**config.mk**
```make
export PLATFORM = asap7
export DESIGN_NAME = keypad_scanner
export DESIGN_NICKNAME = d
export VERILOG_FILES = /design/src/rtl/keypad_scanner_pkg.sv /design/src/rtl/sync_2ff.sv /design/src/rtl/keypad_scanner.sv
export SDC_FILE = /design/constraint.sdc
export NUM_CORES = 1
export LEC_CHECK = 0
export BUFFER_PORTS_ARGS = -buffer_cell BUFx2_ASAP7_75t_R
export CORE_MARGIN = 1
export CORE_UTILIZATION = 40
export CORNER = TC
export DETAILED_ROUTE_END_ITERATION = 7
export PLACE_DENSITY = 0.7
export SLEW_MARGIN = 20
export SYNTH_ARGS = -nofsm -noshare
export SYNTH_HDL_FRONTEND = slang
export SYNTH_SLANG_ARGS = --single-unit
```
**constraint.sdc**
```tcl
# times in ps, capacitances in fF
create_clock -name clk -period 424 [get_ports clk]
set_input_delay 127.2 -clock clk [delete_from_list [all_inputs] [get_ports clk]]
set_output_delay 127.2 -clock clk [all_outputs]
set_load 1 [all_outputs]
```
**src/rtl/keypad_scanner_pkg.sv**
```systemverilog
`default_nettype none
// ============================================================================
// Module   : keypad_scanner_pkg
// Brief    : Shared FSM states, key codes and key-mapping helpers for the
//            4x3 matrix keypad scanner.
// Revision : 1.0 - initial release
// ============================================================================
package keypad_scanner_pkg;

    typedef enum logic [1:0] {
        ST_SCAN     = 2'd0,
        ST_DEBOUNCE = 2'd1,
        ST_HELD     = 2'd2,
        ST_RELEASE  = 2'd3
    } state_t;

    localparam logic [3:0] KEY_STAR  = 4'd10;
    localparam logic [3:0] KEY_HASH  = 4'd11;
    localparam logic [3:0] ROWS_IDLE = 4'b1111;

    // Rows 0..2 carry digits 1..9 in reading order; row 3 is "* 0 #".
    function automatic logic [3:0] key_map(input logic [1:0] row, input logic [1:0] col);
        logic [3:0] code;
        if (row == 2'd3) begin
            case (col)
                2'd0:    code = KEY_STAR;
                2'd1:    code = 4'd0;
                default: code = KEY_HASH;
            endcase
        end else begin
            code = {2'b00, row} * 4'd3 + {2'b00, col} + 4'd1;
        end
        return code;
    endfunction

    function automatic logic [9:0] digit_onehot(input logic [3:0] code);
        return (code < 4'd10) ? (10'd1 << code) : 10'd0;
    endfunction

    function automatic logic single_low(input logic [3:0] rows);
        logic [2:0] n;
        n = 3'd0;
        for (int i = 0; i < 4; i++) begin
            n = n + {2'b00, ~rows[i]};
        end
        return (n == 3'd1);
    endfunction

    function automatic logic [1:0] low_index(input logic [3:0] rows);
        logic [1:0] idx;
        idx = 2'd0;
        for (int i = 3; i >= 0; i--) begin
            if (!rows[i]) begin
                idx = 2'(i);
            end
        end
        return idx;
    endfunction

    function automatic logic [2:0] col_drive(input logic [1:0] col);
        return ~(3'b001 << col);
    endfunction

    function automatic logic [1:0] next_col(input logic [1:0] col);
        return (col == 2'd2) ? 2'd0 : col + 2'd1;
    endfunction

endpackage
`default_nettype wire

```
**src/rtl/sync_2ff.sv**
```systemverilog
`default_nettype none
// ============================================================================
// Module   : sync_2ff
// Brief    : Two-flop synchronizer for asynchronous level inputs.
// Revision : 1.0 - initial release
// ============================================================================
module sync_2ff #(
    parameter int               WIDTH     = 4,
    parameter logic [WIDTH-1:0] RESET_VAL = '1
) (
    input  logic             clk,
    input  logic             rst,
    input  logic [WIDTH-1:0] d,
    output logic [WIDTH-1:0] q
);

    logic [WIDTH-1:0] meta;

    always_ff @(posedge clk) begin
        if (rst) begin
            meta <= RESET_VAL;
            q    <= RESET_VAL;
        end else begin
            meta <= d;
            q    <= meta;
        end
    end

endmodule
`default_nettype wire

```
**src/rtl/keypad_scanner.sv**
```systemverilog
`default_nettype none
// ============================================================================
// Module   : keypad_scanner
// Brief    : Scans a 4x3 matrix keypad, debounces presses/releases and
//            drives the one-hot digit bus plus key code and valid pulse.
// Revision : 1.0 - initial release
// ============================================================================
module keypad_scanner
    import keypad_scanner_pkg::*;
#(
    parameter int DEBOUNCE_CYC = 20,
    parameter int COL_DWELL    = 4
) (
    input  logic       clk,
    input  logic       rst,
    input  logic [3:0] key_row,
    output logic [2:0] key_col,
    output logic [9:0] keypad,
    output logic [3:0] key_code,
    output logic       key_valid
);

    localparam int               PHASE_W    = $clog2(COL_DWELL);
    localparam logic [PHASE_W-1:0] PHASE_LAST = PHASE_W'(COL_DWELL - 1);
    localparam logic [PHASE_W-1:0] PHASE_ONE  = PHASE_W'(1);
    localparam logic [7:0]       DEB_LAST   = 8'(DEBOUNCE_CYC);

    logic [3:0]         row_s;
    state_t             state,    state_n;
    logic [1:0]         col_idx,  col_idx_n;
    logic [PHASE_W-1:0] phase,    phase_n;
    logic [7:0]         cnt,      cnt_n;
    logic [1:0]         cand_row, cand_row_n;
    logic [1:0]         cand_col, cand_col_n;
    logic [9:0]         keypad_n;
    logic [3:0]         key_code_n;
    logic               key_valid_n;
    logic [3:0]         cand_pattern;
    logic [3:0]         cand_code;
    logic [7:0]         cnt_inc;

    sync_2ff #(
        .WIDTH     (4),
        .RESET_VAL (4'b1111)
    ) u_row_sync (
        .clk (clk),
        .rst (rst),
        .d   (key_row),
        .q   (row_s)
    );

    assign cand_pattern = ~(4'b0001 << cand_row);
    assign cand_code    = key_map(cand_row, cand_col);
    assign cnt_inc      = (cnt == 8'hFF) ? cnt : cnt + 8'd1;

    always_ff @(posedge clk) begin
        if (rst) begin
            state     <= ST_SCAN;
            col_idx   <= 2'd0;
            phase     <= '0;
            cnt       <= 8'd0;
            cand_row  <= 2'd0;
            cand_col  <= 2'd0;
            key_col   <= 3'b110;
            keypad    <= 10'd0;
            key_code  <= 4'd0;
            key_valid <= 1'b0;
        end else begin
            state     <= state_n;
            col_idx   <= col_idx_n;
            phase     <= phase_n;
            cnt       <= cnt_n;
            cand_row  <= cand_row_n;
            cand_col  <= cand_col_n;
            key_col   <= col_drive(col_idx_n);
            keypad    <= keypad_n;
            key_code  <= key_code_n;
            key_valid <= key_valid_n;
        end
    end

    // col_idx only moves in SCAN or on the way back to it, so the column
    // drive stays frozen on the candidate through DEBOUNCE/HELD/RELEASE.
    always_comb begin
        state_n     = state;
        col_idx_n   = col_idx;
        phase_n     = phase;
        cnt_n       = cnt;
        cand_row_n  = cand_row;
        cand_col_n  = cand_col;
        keypad_n    = keypad;
        key_code_n  = key_code;
        key_valid_n = 1'b0;

        case (state)
            ST_SCAN: begin
                if (phase == PHASE_LAST) begin
                    phase_n = '0;
                    if (single_low(row_s)) begin
                        cand_row_n = low_index(row_s);
                        cand_col_n = col_idx;
                        cnt_n      = 8'd1;
                        state_n    = ST_DEBOUNCE;
                    end else begin
                        col_idx_n = next_col(col_idx);
                    end
                end else begin
                    phase_n = phase + PHASE_ONE;
                end
            end

            ST_DEBOUNCE: begin
                if (row_s == cand_pattern) begin
                    cnt_n = cnt_inc;
                    if (cnt_inc == DEB_LAST) begin
                        state_n     = ST_HELD;
                        key_code_n  = cand_code;
                        key_valid_n = 1'b1;
                        keypad_n    = digit_onehot(cand_code);
                    end
                end else begin
                    state_n   = ST_SCAN;
                    col_idx_n = next_col(cand_col);
                    phase_n   = '0;
                end
            end

            ST_HELD: begin
                if (row_s == ROWS_IDLE) begin
                    state_n = ST_RELEASE;
                    cnt_n   = 8'd1;
                end
            end

            ST_RELEASE: begin
                if (row_s == ROWS_IDLE) begin
                    cnt_n = cnt_inc;
                    if (cnt_inc == DEB_LAST) begin
                        keypad_n  = 10'd0;
                        state_n   = ST_SCAN;
                        col_idx_n = next_col(cand_col);
                        phase_n   = '0;
                    end
                end else begin
                    state_n = ST_HELD;
                end
            end

            default: begin
                state_n = ST_SCAN;
            end
        endcase
    end

endmodule
`default_nettype wire

```
==> results.cfg, run 1 <==
[yosys]
synth_warnings = 1
synth_compound_area_share_pct = 26.3
synthCells = 305
synth-xor-area-share_pct = 1.28
synth_nets = 311
netlist_area_um2 = 37.6
yosys.cell_count.top_type = DFFHQNx1
post-synth-top-area-cell = DFFHQNx1
synth_fa_ha_area_share_pct = 0
synth-seq-cells = 44
yosysSeqAreaShare_pct = 34.1
synth_ff_type = DFFHQNx1
synth_simple_gate_area_share_pct = 28.7
synth_comb_area_leader = simple AND/OR/NAND/NOR gates
synth_top_area_share_pct = 34.1
synthTopCellsByCount = DFFHQNx1, INVx1, OA21x2, NAND2x1, NOR2x1
synth_cell_types = 33
synth_area_per_cell_um2 = 0.123
postSynth.asyncResetShare_pct = 0
synthTopCellsByArea = DFFHQNx1, OA21x2, OA211x2, INVx1, NAND2x1

[sta]
max-slew-margin-rel_pct = 69.0
slew_violations = 0
finalHoldViolations = 0
setup_viol = 0
finalCriticalPeriod_ps = 388
tns_ps = 0
max_freq_ghz = 2.58
fin_ws_ps = 36.2
tightest_slew_ps = 99.3
timing.hold.ws_ps = 44.6
clock-skew-final_ps = 6.44
fin_crit_sh_pct = 91.5
rsz0062_at_grt = no

[routing]
drt-total-wl_um = 639
top_layer = M5
first_pass_iters = 4
drc = 0
post_drt_wl_per_cell_um = 1.63
via_per_inst = 6.80
m4_length_um = 61
drtIter0Drc = 95
wl_m2_um = 271
vias = 2665
route.m3.wl_um = 296
drtAntennaViolNets = 0

[clocking]
insertion_delay_ps = 56
cts_resized = 0
cts_htree_levels = 2
cts_buffer_depth = 2
cts.sinks = 44
cts_setup_buffers = 0
cts_root_buffer = BUFx2
cts_tree = built
cts-buffers-inserted = 5
clk_pin_slew_ps = 41
hold_buffers = 0

[floorplanning]
die_height_um = 11.7
die_x_um = 11.7
rows = 35
num_io_pins = 24
start_util_pct = 41.2
core_area_um2 = 91.3
die_area_um2 = 137

[layout]
n_fill_cell = 464
register_area_um2 = 12.8
final_core_util_pct = 44.6
finalNetCount = 327
antenna_cells = 0
stdcell_count = 392
stdcell_area_um2 = 40.8
drive_gt1_share_pct = 32.9
area_growth_pct = 8.41
multi_input_comb_area_um2 = 21.2

[worst_hold_path]
whs_path_depth = 1
min_path_type = reg2reg
hold_end = u_row_sync.q[1]
hold_start = u_row_sync.meta[1]

[worst_setup_path]
reg2reg_depth = 7
cp-end-kind = flip-flop
path_max_fanout = 17
ff2ff_setup_slack_ps = 36
cp.arrival_ps = 434
worstReg2RegEnd = keypad[1]
crit_type = reg2reg
worst_setup_path_start_kind = flip-flop
reg2reg_from = cnt[0]
worstPathRequired_ps = 470

[global_routing]
grt_overflow_total = 0
grt_pass1_wl_um = 1080
grt_max_degree = 21
first_global_vias = 2460
grtUsageTotal_pct = 5.78

[placed_design]
gp_congestion = 0.550
place_hpwl_um = 472
place_inst = 384
dp_slack_ps = 41.3
placed_area_um2 = 40.1
portBuffers = 23

[pwr]
total_power_mw = 0.208
switchingPower_mw = 0.0516
comb_power_share_pct = 8.6
switching_share_pct = 24.8
peakVddDrop_v = 0.00139
p_clk_share_pct = 30.9
intPower_mw = 0.157
p_leak_nw = 39.6
p_seq_share_pct = 60.5
power_density_mw_per_mm2 = 5110

[flow_run]
maxCapViolations = 0

[status]
status = finished clean
[layout by cell type (no fill, tap or decap)]
cell	Yosys	routed
NOR2x1	18	18
AOI21x1	10	10
OR5x1	2	2
AND5x1	9	9
OR2x2	10	10
XNOR2x2	2	2
BUFx10	0	1
INVx3	0	1
OAI21x1	10	10
OA211x2	17	17
DFFHQNx1	44	44
AOI221x1	2	2
OR2x4	1	1
AND3x1	10	10
AO211x2	1	1
AND4x1	9	9
NAND3x1	2	2
OAI22x1	1	1
OR4x1	6	6
OA21x2	20	20
AO31x2	2	2
INVx1	39	39
AND5x2	1	1
AO21x2	1	1
BUFx3	1	7
AND2x2	12	12
AO221x1	3	3
AO21x1	16	16
NAND2x1	18	18
BUFx2	17	29
AOI211x1	2	2
XOR2x2	1	1
OR3x1	15	15
[sequential cells by signal (all words and copies together), names as in the netlist]
register	count
key_code	4
phase	2
key_col	3
state	2
u_row_sync.meta	4
keypad	10
cand_row	2
cnt	8
col_idx	2
u_row_sync.q	4
key_valid	1
cand_col	2
[cells by family after synthesis]
family | count (synthesis)
xor gates and xnor gates | 3
DFF | 44
and+or+nand+nor | 113
AOI/OAI and AO/OA | 85
buffers and inverters | 60
[power by group through the flow]
stage | clock network [mW] | logic (mW) | registers, mW
after detailed placement | 0 | 0.0180 | 0.132
after global routing | 0.0687 | 0.0190 | 0.126
final | 0.0644 | 0.0180 | 0.126
after CTS | 0.0655 | 0.0180 | 0.126
after floorplan | 0 | 0.0170 | 0.130
after global placement | 0 | 0.0179 | 0.131
[worst max-delay path: stages, from the launching register on]
cell	delay [ps]
DFFHQNx1	82
OR4x1	70
OR4x1	52
NAND2x1	13
AND5x1	37
AO21x2	46
AND5x1	50
OA21x2	23
[worst max-delay path by stage]
stage | end | slack, ps | start | cells after the start
floorplan | keypad[4] | 83 | cnt[3] | 9
global placement | keypad[2] | 48 | cnt[0] | 7
detailed placement | keypad[5] | 41 | cnt[0] | 7
CTS | keypad[6] | 39 | cnt[0] | 7
global route | keypad[5] | 25 | cnt[0] | 7
finish | keypad[1] | 36 | cnt[0] | 7
[metal layers]
metal  global-route usage (%)  up-vias
M1                          -     1097
M3                       10.9      138
M5                      0.943        0
M4                       2.06       10
M7                          0        -
M2                       14.2     1420
M6                          0        0
[cell type report]
type | instances | share of cell area (%)
multi-input combinational | 201 | 52.0
sequential | 44 | 31.5
timing repair buffer | 30 | 5.62
tap | 70 | 5.01
inverter | 39 | 4.18
clock buffer | 7 | 1.57
clock inverter | 1 | 0.179
Note: power is estimated with default switching activity, not from simulation.
==> run 2, diff against run 1 <==
ABC_CLOCK_PERIOD_IN_PS = 424   (was unset)
CELL_PAD_IN_SITES_DETAIL_PLACEMENT = 1   (was unset)
CELL_PAD_IN_SITES_GLOBAL_PLACEMENT = 2   (was unset)
CORE_UTILIZATION = 39   (was 40)
PLACE_DENSITY = 0.92   (was 0.7)
==> run 2 against run 1 <==
Net effect: clock skew down 0.59 ps; clock-buffer cell count unchanged; largest cell class unchanged; first-iteration DRC count up 33%; global-route usage up 0.90 points; critical path depth unchanged; non-clock buffer count down 2; core utilization down 1.8 points; worst setup slack better by 23 ps.
==> results.cfg, run 2 (same netlist as run 1, synthesis figures left out) <==
[worst_setup_path]
path_buf_inv = 0
worstPathRequired_ps = 469
cp-end-kind = flip-flop
cp_slowest_stage_delay_ps = 82
path_max_fanout = 17
cp_slowest_cell = DFFHQNx1
cp.arrival_ps = 410
path_cells = OR4x1 > OR4x1 > NAND2x1 > AND5x1 > AO21x2 > AND5x1 > OA21x2
cp_top_family = simple AND/OR/NAND/NOR gates
crit_type = reg2reg
worst_setup_path_start_kind = flip-flop

[layout]
antenna_cells = 0
top_regs = keypad: 10 flops, cnt: 8 flops
mostFrequentLayoutCells = DFFHQNx1, INVx1, BUFx2, OA21x2
n_fill_cell = 600
area_growth_pct = 8.10
multi_input_comb_area_um2 = 21.2
finalNetCount = 325
register_area_um2 = 12.8
drive_gt1_share_pct = 32.5
final_common_cell = DFFHQNx1
largest_reg_flops = 10
largest-register = keypad

[routing]
drt-total-wl_um = 735
drtAntennaViolNets = 0
vias = 2627
via_per_inst = 6.70
drtIter0Drc = 126
post_drt_wl_per_cell_um = 1.88
drc = 0
first_pass_iters = 4

[clocking]
cts_tree = built
cts_resized = 0
clk_pin_slew_ps = 41
hold_buffers = 0
cts_root_buffer = BUFx2
cts.sinks = 44
cts_buffer_depth = 2
cts_setup_buffers = 0
insertion_delay_ps = 57
cts_htree_levels = 2
cts-buffers-inserted = 5

[global_routing]
grtUsageTotal_pct = 6.68
grt_pass1_wl_um = 1220
grt_max_degree = 34
grt_overflow_total = 0
first_global_vias = 2599

[sta]
slew_violations = 0
setup_viol = 0
finalHoldViolations = 0
fin_ws_ps = 59.2
rsz0062_at_grt = no
max-slew-margin-rel_pct = 68.0
max_freq_ghz = 2.74
tightest_slew_ps = 102
clock-skew-final_ps = 5.85
fin_crit_sh_pct = 86.0
finalCriticalPeriod_ps = 365
tns_ps = 0

[flow_run]
maxCapViolations = 0

[floorplanning]
die_area_um2 = 140
start_util_pct = 39.6
die_x_um = 11.8
die_height_um = 11.8
core_area_um2 = 95.0
num_io_pins = 24
rows = 36

[pwr]
peakVddDrop_v = 0.00139
p_leak_nw = 39.4
power_density_mw_per_mm2 = 5160

[placed_design]
dp_slack_ps = 62.5
place_hpwl_um = 540
gp_congestion = 0.539
portBuffers = 23

[worst_hold_path]
min_path_type = reg2reg

[status]
status = finished clean
run 2: path summary, 6_finish.rpt:
check / slack [ps] / startpoint / endpoint / cells after the start
worst min-delay path: 43 / u_row_sync.meta[2] / u_row_sync.q[2] / 1
worst max register to register: 59 / cnt[0] / keypad[6] / 7
worst min register to register: 43 / u_row_sync.meta[2] / u_row_sync.q[2] / 1
worst max-delay path: 59 / cnt[0] / keypad[6] / 7
run 2: final cells by class:
cell class	count	share of cell area, %
Sequential cell	44	31.6
Multi-Input combinational cell	201	52.1
Clock buffer	7	1.58
Tap cell	72	5.16
Clock inverter	1	0.179
Timing Repair Buffer	28	5.20
Inverter	39	4.20
run 2: per-stage QoR:
step                      util [%]  cells  total power [mW]  cell area [µm²]  hold WS [ps]
after global placement        42.0    384             0.149             39.9          46.0
after detailed placement      42.0    384             0.149             39.9          46.1
after floorplan                  -    305             0.147             37.6          45.7
after CTS                     42.8    392             0.211             40.6          42.0
after global routing          42.8    392             0.215             40.6          42.8
final                         42.8    392             0.210             40.6          42.6
run 2: routing by layer:
layer / GRT usage (%) / vias to the layer above / wire, µm
M7: 0 / - / 0
M3: 14.2 / 82 / 374
M4: 1.72 / 16 / 36
M2: 15.1 / 1434 / 310
M1: - / 1093 / -
M5: 1.33 / 2 / 12
M6: 0 / 0 / 0
run 2: power breakdown:
group	leakage (nW)	internal (mW)	switching, mW
registers	9.65	0.123	0.00248
logic	28.9	0.00765	0.0101
clock network	0.793	0.0252	0.0410
total	39.4	0.156	0.0536
run 2: worst reg2reg max path: cells and delay by family, from the launching register on:
family / cells / stage delay, ps
compound gates: 2 / 69
flops: 1 / 82
simple gates: 5 / 205
